--- src/rtl/ctrl_pipe_regs_pkg.sv ---
// rtl/ctrl_pipe_regs_pkg.sv - shared encodings and stage bundle layouts for the control pipeline
package ctrl_pipe_regs_pkg;

  typedef enum logic [1:0] {
    GPRSEL_RD  = 2'b00,
    GPRSEL_RT  = 2'b01,
    GPRSEL_RA  = 2'b10,
    GPRSEL_RSV = 2'b11
  } gprsel_e;

  typedef struct packed {
    logic       valid;
    logic       wreg;
    logic       m2reg;
    logic       wmem;
    logic       aluimm;
    logic       jal;
    logic [4:0] aluc;
    logic [4:0] rn;
  } idex_t;

  typedef struct packed {
    logic       valid;
    logic       wreg;
    logic       m2reg;
    logic       wmem;
    logic [4:0] rn;
  } exmem_t;

  typedef struct packed {
    logic       valid;
    logic       wreg;
    logic       m2reg;
    logic [4:0] rn;
  } memwb_t;

  localparam int IDEX_W  = $bits(idex_t);
  localparam int EXMEM_W = $bits(exmem_t);
  localparam int MEMWB_W = $bits(memwb_t);

  // A bubble is an all-zero bundle: no valid, no register or memory write.
  localparam idex_t  IDEX_BUBBLE  = '0;
  localparam exmem_t EXMEM_BUBBLE = '0;
  localparam memwb_t MEMWB_BUBBLE = '0;

endpackage

--- src/rtl/ctrl_stage_reg.sv ---
// rtl/ctrl_stage_reg.sv - one pipeline control register with load/bubble select
module ctrl_stage_reg #(
  parameter int           W      = 8,
  parameter logic [W-1:0] BUBBLE = '0
) (
  input  logic         clk,
  input  logic         rstn,
  input  logic         load,
  input  logic [W-1:0] d,
  output logic [W-1:0] q
);

  always_ff @(posedge clk or negedge rstn) begin
    if (!rstn) begin
      q <= '0;
    end else if (load) begin
      q <= d;
    end else begin
      q <= BUBBLE;
    end
  end

endmodule

--- src/rtl/ctrl_pipe_regs.sv ---
// rtl/ctrl_pipe_regs.sv - ID/EX, EX/MEM, MEM/WB control registers with dest resolve and counters
module ctrl_pipe_regs
  import ctrl_pipe_regs_pkg::*;
#(
  parameter int         CNT_W  = 32,
  parameter logic [4:0] RA_REG = 5'd31
) (
  input  logic             clk,
  input  logic             rstn,
  input  logic             id_valid,
  input  logic             nostall,
  input  logic             id_wreg,
  input  logic             id_m2reg,
  input  logic             id_wmem,
  input  logic             id_aluimm,
  input  logic             id_jal,
  input  logic [4:0]       id_aluc,
  input  logic [1:0]       id_gprsel,
  input  logic [4:0]       id_rt,
  input  logic [4:0]       id_rd,
  input  logic             cnt_clr,
  output logic             ewreg,
  output logic             em2reg,
  output logic             ewmem,
  output logic             ealuimm,
  output logic             ejal,
  output logic [4:0]       ealuc,
  output logic [4:0]       ern,
  output logic             mwreg,
  output logic             mm2reg,
  output logic             mwmem,
  output logic [4:0]       mrn,
  output logic             wwreg,
  output logic             wm2reg,
  output logic [4:0]       wrn,
  output logic [CNT_W-1:0] stall_cnt,
  output logic [CNT_W-1:0] retire_cnt
);

  logic       capture;
  logic       stall_ev;
  logic [4:0] rn_sel;
  logic       rn_ok;
  idex_t      idex_d;
  idex_t      idex_q;
  exmem_t     exmem_d;
  exmem_t     exmem_q;
  memwb_t     memwb_d;
  memwb_t     memwb_q;

  assign capture  = id_valid & nostall;
  assign stall_ev = id_valid & ~nostall;

  always_comb begin
    rn_sel = 5'd0;
    rn_ok  = 1'b1;
    case (gprsel_e'(id_gprsel))
      GPRSEL_RD: rn_sel = id_rd;
      GPRSEL_RT: rn_sel = id_rt;
      GPRSEL_RA: rn_sel = RA_REG;
      default:   rn_ok  = 1'b0;
    endcase
  end

  // r0 is never a write target, so it can never become a forwarding source.
  always_comb begin
    idex_d        = IDEX_BUBBLE;
    idex_d.valid  = 1'b1;
    idex_d.wreg   = id_wreg & rn_ok & (rn_sel != 5'd0);
    idex_d.m2reg  = id_m2reg;
    idex_d.wmem   = id_wmem;
    idex_d.aluimm = id_aluimm;
    idex_d.jal    = id_jal;
    idex_d.aluc   = id_aluc;
    idex_d.rn     = rn_sel;
  end

  always_comb begin
    exmem_d       = EXMEM_BUBBLE;
    exmem_d.valid = idex_q.valid;
    exmem_d.wreg  = idex_q.wreg;
    exmem_d.m2reg = idex_q.m2reg;
    exmem_d.wmem  = idex_q.wmem;
    exmem_d.rn    = idex_q.rn;
  end

  always_comb begin
    memwb_d       = MEMWB_BUBBLE;
    memwb_d.valid = exmem_q.valid;
    memwb_d.wreg  = exmem_q.wreg;
    memwb_d.m2reg = exmem_q.m2reg;
    memwb_d.rn    = exmem_q.rn;
  end

  ctrl_stage_reg #(.W(IDEX_W), .BUBBLE(IDEX_BUBBLE)) u_idex (
    .clk  (clk),
    .rstn (rstn),
    .load (capture),
    .d    (idex_d),
    .q    (idex_q)
  );

  // EX/MEM and MEM/WB have no backpressure and advance every cycle.
  ctrl_stage_reg #(.W(EXMEM_W), .BUBBLE(EXMEM_BUBBLE)) u_exmem (
    .clk  (clk),
    .rstn (rstn),
    .load (1'b1),
    .d    (exmem_d),
    .q    (exmem_q)
  );

  ctrl_stage_reg #(.W(MEMWB_W), .BUBBLE(MEMWB_BUBBLE)) u_memwb (
    .clk  (clk),
    .rstn (rstn),
    .load (1'b1),
    .d    (memwb_d),
    .q    (memwb_q)
  );

  assign ewreg   = idex_q.wreg;
  assign em2reg  = idex_q.m2reg;
  assign ewmem   = idex_q.wmem;
  assign ealuimm = idex_q.aluimm;
  assign ejal    = idex_q.jal;
  assign ealuc   = idex_q.aluc;
  assign ern     = idex_q.rn;
  assign mwreg   = exmem_q.wreg;
  assign mm2reg  = exmem_q.m2reg;
  assign mwmem   = exmem_q.wmem;
  assign mrn     = exmem_q.rn;
  assign wwreg   = memwb_q.wreg;
  assign wm2reg  = memwb_q.m2reg;
  assign wrn     = memwb_q.rn;

  // Saturating counters; a clear in the same cycle beats any increment.
  always_ff @(posedge clk or negedge rstn) begin
    if (!rstn) begin
      stall_cnt  <= '0;
      retire_cnt <= '0;
    end else if (cnt_clr) begin
      stall_cnt  <= '0;
      retire_cnt <= '0;
    end else begin
      if (stall_ev && (stall_cnt != '1)) begin
        stall_cnt <= stall_cnt + CNT_W'(1);
      end
      if (memwb_q.valid && (retire_cnt != '1)) begin
        retire_cnt <= retire_cnt + CNT_W'(1);
      end
    end
  end

endmodule

--- config.mk ---
export PLATFORM = ihp-sg13g2
export DESIGN_NAME = ctrl_pipe_regs
export DESIGN_NICKNAME = d
export VERILOG_FILES = /design/src/rtl/ctrl_pipe_regs_pkg.sv /design/src/rtl/ctrl_stage_reg.sv /design/src/rtl/ctrl_pipe_regs.sv
export SDC_FILE = /design/constraint.sdc
export NUM_CORES = 1
export LEC_CHECK = 0
export ABC_AREA = 1
export BUFFER_PORTS_ARGS = -buffer_cell sg13g2_buf_4
export CAP_MARGIN = 20
export CORE_MARGIN = 17
export CORE_UTILIZATION = 47
export CTS_BUF_LIST = sg13g2_buf_8
export CTS_CLUSTER_DIAMETER = 200
export CTS_CLUSTER_SIZE = 7
export DETAILED_ROUTE_END_ITERATION = 6
export PLACE_DENSITY = 0.72
export RECOVER_POWER = 25
export SLEW_MARGIN = 20
export SYNTH_ARGS = -nofsm -noshare
export SYNTH_HDL_FRONTEND = slang
export SYNTH_SLANG_ARGS = --single-unit
--- constraint.sdc ---
create_clock -name clk -period 3.72 [get_ports clk]
set_input_delay 0.558 -clock clk [delete_from_list [all_inputs] [get_ports clk]]
set_output_delay 0.558 -clock clk [all_outputs]
set_load 0.01 [all_outputs]
## Word-level counts from Yosys, hierarchy flattened

Index checks and enable logic that the tools add are counted.

- Flip-flop bits (word level): 97
- Input bits: 27
- Output and inout bits: 94
- Logic and storage cells: 30

- $add $sub $neg: 2
- Equal/unequal tests: 4
- Mux-type cells: 7
- Bitwise operators: 5
- Reductions and logical operators: 7

Operators by type and width:

| cell | count |
|---|---|
| $mux W32 | 4 |
| $add A32 B1 Y32 const B | 2 |
| $ne A32 B32 Y1 const B | 2 |
| $mux W16 | 1 |
| $pmux W5 S3 | 1 |
| $reduce_bool A5 Y1 | 1 |
| $and A1 B1 Y1 | 4 |
| $reduce_bool A2 Y1 | 2 |
| $reduce_or A3 Y1 | 1 |
| $eq A2 B1 Y1 const B | 1 |
| $eq A2 B2 Y1 const B | 1 |
| $logic_and A1 B1 Y1 | 2 |
| $logic_not A2 Y1 | 1 |
| $mux W1 | 1 |
| $not A1 Y1 | 1 |

## Logic depth before layout (Yosys ltp)

Gate-level depths: netlist of the first run.

- Depth in word-level cells: 6
- Mapped depth: 18

## By module

A second synthesis of the first run with hierarchy kept.

- Cell total of the unflattened synthesis: 623
- Area, all modules: 9220.6 µm²

By module, submodules not included:

| module | times used | cells each | area an instance (µm²) |
|---|---|---|---|
| ctrl_pipe_regs | 1 | 523 | 7085.0 |
| ctrl_stage_reg (u_idex) | 1 | 49 | 1086.8 |
| ctrl_stage_reg (u_exmem) | 1 | 27 | 555.2 |
| ctrl_stage_reg (u_memwb) | 1 | 24 | 493.5 |

## Worst setup path before layout of the first run

Ideal clock, no wire load.

- Kind: register to register
- From: register stall_cnt[0]
- To: register stall_cnt[26]
- Setup time: 118 ps
- Arrival: 2739 ps
- Required time: 3602 ps
- Setup slack: 863 ps
- Cell stages (with the launch flop): 19
- Path buffers: 2
- Period minus slack after synthesis: 2857 ps
- Path through: dfrbpq_1 -> nand2_2 -> nor3_2 -> nand4_1 -> nor3_2 -> nand4_1 -> nor3_2 -> nand4_1 -> nor3_2 -> nand4_1 -> nor3_2 -> nand4_1 -> nor3_2 -> nand4_1 -> buf_4 -> nand2_2 -> buf_8 -> nand3_1 -> nand2_1

- Cells in the longest elaborated chain, start to end: 3
- Elaborated cells between the ends (all ways): 6
- Classes of those cells: 1 x add/sub; 1 x eq/ne; 2 x mux; 2 x reduce/logical

RTL lines:

| what | line | source |
|---|---|---|
| start: declaration | ctrl_pipe_regs.sv:36 | `output logic [CNT_W-1:0] stall_cnt,` |
| start signal: assignment | ctrl_pipe_regs.sv:145 | `stall_cnt <= stall_cnt + CNT_W'(1);` |
| $add A32 B1 Y32 or $ne A32 B32 Y1 (tied branches) | ctrl_pipe_regs.sv:145, ctrl_pipe_regs.sv:144 |  |
| $mux W32 or $logic_and A1 B1 Y1 (tied branches) | ctrl_pipe_regs.sv:144 | `if (stall_ev && (stall_cnt != '1)) begin` |
| $mux W32 or $reduce_bool A2 Y1 (tied branches) | n/a |  |

Several ways; a longest one is shown, not always the timed one. The select of a mux whose other input is x is not followed.
A chain may end at the register's enable or synchronous reset.

## Final worst setup path of the first run

- From: register stall_cnt[0]
- To: register stall_cnt[6]

The elaborated chain is that of the path after synthesis.

==> summary.txt, run 1 <==
Run status
  • Status: complete, but fails checks
  • Failing checks: max-fanout violations

Critical path
  • Crit path kind: reg2reg
  • Reg-to-reg startpoint: stall_cnt[0]
  • Worst Path Arrival: about 3.5 ns
  • WP data required: between 3 and 4 ns
  • Reg2Reg Setup Slack: 0.37 ns
  • Worst R2R End: stall_cnt[6]
  • Reg2Reg Depth: 20
  • Crit path launch type: register
  • Worst-path maximum fanout: 8
  • CP endpoint kind: register

Power
  • Share of power burned in the clock network: roughly 28%
  • Power Density: between 150 and 200 nW/µm²
  • Flop pwr share: about two thirds
  • Sw Pwr: approximately 0.33 mW
  • Sw Share: between 10% and 20%
  • Comb pwr share: under 10%
  • VDD IR max: 0.004141 V
  • Leak: 518.5 nW
  • Internal power: approximately 1.8 mW

Logic synthesis
  • Synth Area per Inst: roughly 16 µm²
  • Gate Count Post-Synth: 561
  • Post-synth top area share: a little over half
  • Register area share after synthesis: a little over half
  • Mapped cell area: about 8900 µm²
  • Number of synthesized register bits: 97
  • Syn_nets: ~600
  • Library cells used by synthesis: 21
  • Area contributors post-synth: dfrbpq_1, nand2_1, nand4_1
  • Synth warn: 1
  • Largest area contributor in the netlist: dfrbpq_1

Final layout
  • Area Growth Syn to Fin: 24.35%
  • Final Non-Filler Cells: 724
  • Register Area: around 4800 µm²
  • Share of post-route cells with drive strength above 1: between 15 and 20%
  • # diodes: 0
  • Multi-input gate area: between 3000 and 4000 µm²
  • Layout fillers: 910
  • Nets: approximately 740

Timing
  • Final Setup Violations: 0
  • Worst slew pin tran: between 0.2 and 0.3 ns
  • Hold Vio Cnt, Final: 0
  • Hold Slack: ~0.19 ns
  • Layout Skew: between 0.007 and 0.008 ns
  • Fmax: 298.9 MHz
  • Slew headroom: roughly nine tenths
  • Final Slew Violations: 0
  • Tcrit/Tclk final: 89.93%
  • Pins over their fanout limit: 1
  • Final min period: roughly 3.3 ns

Floorplanning
  • Die Width: approximately 170 µm
  • Boundary Pins: roughly 120
  • Rows: 35
  • DIE HEIGHT: around 170 µm
  • N_taps: 0
  • Die ar.: roughly 29000 µm²
  • Core area: ~18000 µm²
  • Initial Util: slightly below 50%

Clock network
  • TritonCTS clock tree: done
  • Clock Root Buffer: buf_8
  • H-tree Lvls: 4
  • Clk sinks: 97
  • Clock Latency Late Sink: 0.23 ns
  • CTS max path bufs: 2
  • Clock-pin slew on the worst setup and hold paths: approximately 0.030 ns
  • Num CTS Buffers: 17

Global routing
  • Pin count of the biggest net entering global routing: 17
  • Total grt overflow: 0
  • Global-route wire length before repair: around 27 mm
  • Vias in the first global route: 4172
  • GRT Total Usage: under 10%
  • Initial antenna violation count: 0

Place
  • Post-detail-place hpwl: around 13 mm
  • Dpl cells: slightly below 700
  • Port-buffer cells: 120
  • Final RePlAce weighted congestion: between 0.5 and 0.6

Route
  • Routed wire length: 16.83 mm
  • Remaining antenna violation count: 0
  • Routed length per placed instance: 23.25 µm
  • Number of DRC markers in iteration 0: approximately 290
  • DRC viols: 0
  • Vias: a little over 4000
  • Detailed Routing Iterations Pass 1: 4
  • Routed vias/inst: 5.733

Flow run
  • Max cap viols: 0

Min path
  • Hold wc startpoint: u_exmem.q[8]
  • Hold Path Class: reg2reg
  • Hold Path Sink: u_memwb.q[7]
  • Hold Path Stages: 0
==> Yosys cell counts <==
| library cell | instances |
|---|---|
| and2_1 | 6 |
| nor3_1 | 14 |
| o21ai_1 | 7 |
| nand4_1 | 58 |
| xor2_1 | 14 |
| buf_8 | 4 |
| nor2_1 | 29 |
| buf_4 | 4 |
| nand2_1 | 94 |
| nor2b_1 | 17 |
| nand3_1 | 55 |
| a221oi_1 | 1 |
| a22oi_1 | 3 |
| inv_1 | 58 |
| a21oi_1 | 27 |
| nor3_2 | 9 |
| buf_1 | 43 |
| xnor2_1 | 14 |
| buf_2 | 4 |
| nand2_2 | 3 |
| dfrbpq_1 | 97 |
==> sequential cells by signal, summed over array words and instances (netlist names) <==
| name | count |
|---|---|
| retire_cnt | 32 |
| stall_cnt | 32 |
| u_exmem.q | 9 |
| u_idex.q | 16 |
| u_memwb.q | 8 |
==> worst max path at each step <==
stage                  from       endpoint  slack (ns)  cells after the start
2_1_floorplan  stall_cnt[0]  stall_cnt[26]        0.86                     18
3_3_place_gp   stall_cnt[0]  stall_cnt[26]        0.43                     18
3_5_place_dp   stall_cnt[0]   stall_cnt[6]        0.21                     17
4_1_cts        stall_cnt[0]   stall_cnt[6]        0.21                     17
5_1_grt        stall_cnt[0]   stall_cnt[6]       -0.05                     20
6_report       stall_cnt[0]   stall_cnt[6]        0.37                     20
==> placed cells by master (no fill, tap or decap), drive strengths merged <==
master,count
dlygate4sd2,6
inv,73
nor2,29
xnor2,14
nor2b,17
a21oi,27
nor3,23
xor2,14
o21ai,7
nand4,58
buf,197
dfrbpq,97
nand3,55
a22oi,3
a221oi,1
nand2,97
and2,6
==> layer usage <==
layer	up-vias	share of wire [%]	GRT usage [%]	wire, µm
Metal5	-	0	0	0
Metal4	0	2.5	0.1235	415
Metal3	88	45	12.70	7614
Metal2	1825	52	19.58	8801
Metal1	2238	-	-	-
==> power groups by stage <==
stage                     clock network, mW  registers, mW  logic (mW)
final                                 0.610           1.43      0.0965
after global routing                  0.664           1.43       0.107
after CTS                             0.626           1.43      0.0999
after detailed placement                  0           1.45      0.0994
after global placement                    0           1.45      0.0980
after floorplan                           0           1.45      0.0427
==> final cells by class <==
cell class	count	area share [%]
multi-input cells	351	29.93
clock buffers	17	3.636
clock inverters	15	0.7404
inverters	58	2.863
repair buffers	186	19.74
flip-flops and latches	97	43.09
==> through the flow <==
| stage | util, % | area, µm² | TNS (ns) | power (mW) | setup WS, ns |
|---|---|---|---|---|---|
| after floorplan | - | 8869 | 0 | 1.492 | 0.8633 |
| after global placement | 58.28 | 10550 | 0 | 1.547 | 0.4258 |
| after detailed placement | 58.28 | 10550 | 0 | 1.549 | 0.2099 |
| after CTS | 60.94 | 11030 | 0 | 2.161 | 0.2057 |
| after global routing | 60.93 | 11030 | -0.04940 | 2.206 | -0.04590 |
| final | 60.93 | 11030 | 0 | 2.141 | 0.3745 |
==> critical path: stages, from the launching register on <==
cell and delay, ns:
dfrbpq_1 0.24, nand2_2 0.09, nor3_2 0.15, nand4_1 0.15
buf_2 0.12, nor3_2 0.15, nand4_1 0.23, nor3_2 0.19
nand4_1 0.15, buf_2 0.11, nor3_2 0.13, nand4_1 0.13
buf_2 0.11, nor3_2 0.14, nand4_1 0.24, nor3_2 0.21
nand4_1 0.18, buf_1 0.19, buf_1 0.17, nand4_1 0.07
nand2_1 0.08
==> cells by family (layout without fill, tap and decap cells) <==
kind of cell           after synthesis  in the layout  share of synthesized area [%]
AND/OR/NAND/NOR                    285            285                          28.62
buffers and inverters              113            276                          9.206
flip-flops                          97             97                          53.58
AO/OA/AOI/OAI                       38             38                          4.009
XOR/XNOR                            28             28                          4.583
==> repair_timing <==
item	in CTS	in global routing
hold buffers	0	0
setup buffers	0	6
setup endpoints to repair	0	31
resized for setup	0	0
Note: power is estimated with default switching activity, not from simulation.
==> run 2, diff against run 1 <==
--- a/config.mk
+++ b/config.mk
@@ -5,16 +5,15 @@
 export SDC_FILE = /design/constraint.sdc
 export NUM_CORES = 1
 export LEC_CHECK = 0
-export ABC_AREA = 1
 export BUFFER_PORTS_ARGS = -buffer_cell sg13g2_buf_4
 export CAP_MARGIN = 20
 export CORE_MARGIN = 17
-export CORE_UTILIZATION = 47
+export CORE_UTILIZATION = 28
 export CTS_BUF_LIST = sg13g2_buf_8
 export CTS_CLUSTER_DIAMETER = 200
 export CTS_CLUSTER_SIZE = 7
 export DETAILED_ROUTE_END_ITERATION = 6
-export PLACE_DENSITY = 0.72
+export PLACE_DENSITY = 0.47
 export RECOVER_POWER = 25
 export SLEW_MARGIN = 20
 export SYNTH_ARGS = -nofsm -noshare
==> run 2 against run 1 <==
The run still ends with max-fanout violations unresolved. Register-to-register slack better by 1.7 ns. Clock skew down 0.0031 ns. Design area down 2.0%. Setup slack better by 1.7 ns. First-iteration DRC count down 28%. Core utilization down 26 points. Synthesized cell count down 9.4%. Highest routed layer unchanged.
==> summary.txt, run 2 <==
Final layout
  • Area Growth Syn to Fin: 23.06%
  • Top Registers: retire_cnt (32), stall_cnt (32), u_idex.q (16)
  • Layout fillers: 1977 (+120%)
  • Nets: 664 (-10%)
  • # diodes: 0 (unchanged)
  • Most frequent cells in the layout: buf_4, dfrbpq_1, buf_1
  • Final Non-Filler Cells: 650 (-10%)
  • Cell area after layout: 10800 µm² (-2.0%)
  • Fin util: 35.18% (-26 points)
  • Most common cell after layout, fill and taps aside: buf_4
  • Share of post-route cells with drive strength above 1: 19.85% (+0.51 points)

Logic synthesis
  • Most common cell in the netlist: dfrbpq_1
  • Mapped cell area: 8780 µm² (-1.0%)
  • Synth warn: 1 (unchanged)
  • Register area share after synthesis: 54.12% (+0.54 points)
  • Area contributors post-synth: dfrbpq_1, or3_1, o21ai_1
  • Synth Area per Inst: 17.28 µm² (+9.3%)
  • Post-synth top area share: 54.12% (+0.54 points)
  • Top cells by count, synth: dfrbpq_1, buf_1, o21ai_1, nor2_1, a21oi_1
  • Largest area contributor in the netlist: dfrbpq_1
  • Main synth FF type: dfrbpq_1
  • Syn_nets: 535 (-9.0%)
  • Library cells used by synthesis: 29 (+38%)
  • Gate Count Post-Synth: 508 (-9.4%)
  • Number of synthesized register bits: 97 (unchanged)

Floorplanning
  • Boundary Pins: 121 (unchanged)
  • DIE HEIGHT: 211.1 µm (+23%)
  • Initial Util: 28.59% (-20 points)
  • N_taps: 0 (unchanged)
  • Die ar.: 44550 µm² (+52%)
  • Core area: 30710 µm² (+70%)
  • Rows: 46 (+31%)
  • Die Width: 211.1 µm (+23%)

Run status
  • Status: complete, but fails checks
  • Failing checks: max-fanout violations

Timing
  • Tcrit/Tclk final: 45.28% (-45 points)
  • Hold Vio Cnt, Final: 0 (unchanged)
  • Final TNS setup: 0 ns (unchanged)
  • RSZ-0062 raised after global routing: false
  • Slew headroom: 85.49% (-3.9 points)
  • Worst slew pin tran: 0.3639 ns (+0.09674 ns)
  • Pins over their fanout limit: 1 (unchanged)
  • Fmax: 593.6 MHz (+99%)
  • Final Slew Violations: 0 (unchanged)
  • Final min period: 1.685 ns (-1.661 ns)
  • Final Setup Violations: 0 (unchanged)
  • Setup WS post-layout: 2.035 ns (+1.661 ns)
  • Layout Skew: 0.004106 ns (-0.003066 ns)
  • Hold Slack: 0.1933 ns (+0.002577 ns)

Clock network
  • CTS max path bufs: 2 (unchanged)
  • Num CTS Buffers: 17 (unchanged)
  • Post CTS Setup Buffer Count: 0 (unchanged)
  • Clk sinks: 97 (unchanged)
  • Clock Root Buffer: buf_8
  • Clock-pin slew on the worst setup and hold paths: 0.03 ns (about the same)
  • Post-cts resize count: 0 (unchanged)
  • TritonCTS clock tree: done
  • H-tree Lvls: 4 (unchanged)
  • Hold-fix buffers at CTS: 0 (unchanged)
  • Clock Latency Late Sink: 0.23 ns (about the same)

Global routing
  • GRT Total Usage: 5.648% (-2.3 points)
  • GRT Metal3 Usage: 9.797% (-2.9 points)
  • GR peak layer: Metal2
  • Initial antenna violation count: 0 (unchanged)
  • Vias in the first global route: 4228 (+1.3%)
  • Pin count of the biggest net entering global routing: 17 (unchanged)
  • GR Layer Usage Metal2: 13.12% (-6.5 points)
  • Total grt overflow: 0 (unchanged)
  • Global-route wire length before repair: 29.05 mm (+7.1%)
  • GRT Metal4 Usage: 0% (-0.12 points)

Critical path
  • Worst Path Arrival: 1.79 ns (-1.66 ns)
  • Cells along the critical path: and4_1, nand4_1, nor4_2, buf_1, buf_1, or3_1, a21oi_1
  • Largest stage delay on the critical path: 0.28 ns (+0.04 ns)
  • Crit path top cell by count: buf_1
  • WP data required: 3.83 ns (about the same)
  • CP endpoint kind: register
  • Worst-path maximum fanout: 8 (unchanged)
  • Slowest CP cell: nor4_2
  • Crit path kind: reg2reg
  • Crit path launch type: register

Route
  • Routed length per placed instance: 28.37 µm (+22%)
  • Remaining antenna violation count: 0 (unchanged)
  • Detailed Routing Iterations Pass 1: 4 (unchanged)
  • Vias: 4030 (-2.9%)
  • Routed wire length: 18.44 mm (+9.6%)
  • Routed vias/inst: 6.200 (+8.1%)
  • Number of DRC markers in iteration 0: 211 (-28%)
  • DRC viols: 0 (unchanged)

Place
  • Post-place instance area: 10420 µm² (-1.2%)
  • Pre-CTS setup slack: 1.947 ns (+1.737 ns)
  • Port-buffer cells: 120 (unchanged)
  • Dpl cells: 618 (-9.9%)
  • Final RePlAce weighted congestion: 0.5687 (-3.6%)
  • Post-detail-place hpwl: 14.62 mm (+10%)

Power
  • VDD IR max: 0.001729 V (-58%)
  • Comb pwr share: 3.7% (-0.8 points)
  • Flop pwr share: 67.2% (+0.2 points)
  • Power Density: 197.5 nW/µm² (+1.7%)
  • Total power: 2.134 mW (-0.35%)
  • Leak: 1304 nW (+150%)
  • Sw Share: 15.14% (-0.061 points)
  • Internal power: 1.809 mW (-0.32%)
  • Share of power burned in the clock network: 29.1% (+0.6 points)
  • Sw Pwr: 0.3232 mW (-0.75%)

Min path
  • Hold Path Class: reg2reg

Flow run
  • Max cap viols: 0 (unchanged)
==> run 2: changes by cell type in the layout (fill, tap and decap cells not counted), moves of 8 or more <==
cell | previous run | this run
xor2_1 | 14 | 0
mux2_1 | 0 | 19
and3_1 | 0 | 10
xnor2_1 | 14 | 1
nor3_2 | 9 | 1
o21ai_1 | 7 | 40
or3_1 | 0 | 31
and4_1 | 0 | 13
nand4_1 | 58 | 21
buf_1 | 69 | 51
inv_1 | 73 | 38
nand2_1 | 94 | 32
nand3_1 | 55 | 18
==> run 2: final cells by class <==
class | count | area (µm²) | area share, %
clock buffer | 17 | 401.0 | 3.711
inverter | 23 | 125.2 | 1.159
sequential | 97 | 4752 | 43.98
multi-input combinational | 339 | 3513 | 32.51
clock inverter | 15 | 81.65 | 0.7557
timing repair buffer | 159 | 1932 | 17.88
==> run 2: worst paths after layout <==
| path | start | end | slack, ns | depth (start not counted) |
|---|---|---|---|---|
| max | stall_cnt[23] | stall_cnt[3] | 2.04 | 7 |
| min | u_idex.q[15] | u_exmem.q[8] | 0.19 | 0 |
| max reg2reg | stall_cnt[23] | stall_cnt[3] | 2.04 | 7 |
| min reg2reg | u_idex.q[15] | u_exmem.q[8] | 0.19 | 0 |
| max in group asynchronous | rstn | stall_cnt[24] | 2.19 | 5 |
| min in group asynchronous | rstn | u_idex.q[7] | 0.58 | 1 |
==> run 2: worst max-delay path, delay by kind of cell, from the launching register on <==
kind / cells / cell delay, ns
and+or+nand+nor: 4 / 0.88
DFF: 1 / 0.25
AOI/OAI and AO/OA: 1 / 0.06
buffers and inverters: 2 / 0.37
==> run 2: power by group through the flow <==
stage	combinational, mW	sequential, mW	clock, mW
after global routing	0.0879	1.43	0.682
after CTS	0.0852	1.43	0.642
after detailed placement	0.0849	1.45	0
after global placement	0.0841	1.45	0
final	0.0796	1.43	0.620
after floorplan	0.0287	1.45	0
==> run 2: cell families after synthesis <==
kind of cell | Yosys count | share of synthesized area [%]
simple gates | 237 | 26.99
mux | 19 | 3.926
buf+inv | 72 | 5.869
compound gates | 82 | 8.927
xor+xnor | 1 | 0.1653
flops | 97 | 54.12
==> run 2: routing by layer <==
metal   vias to the layer above  part of all wire (%)  wire length (µm)
Metal5                        -                     0                 0
Metal2                     1872                    51              9317
Metal1                     2120                     -                 -
Metal4                        0                  0.75               139
Metal3                       38                    49              8986
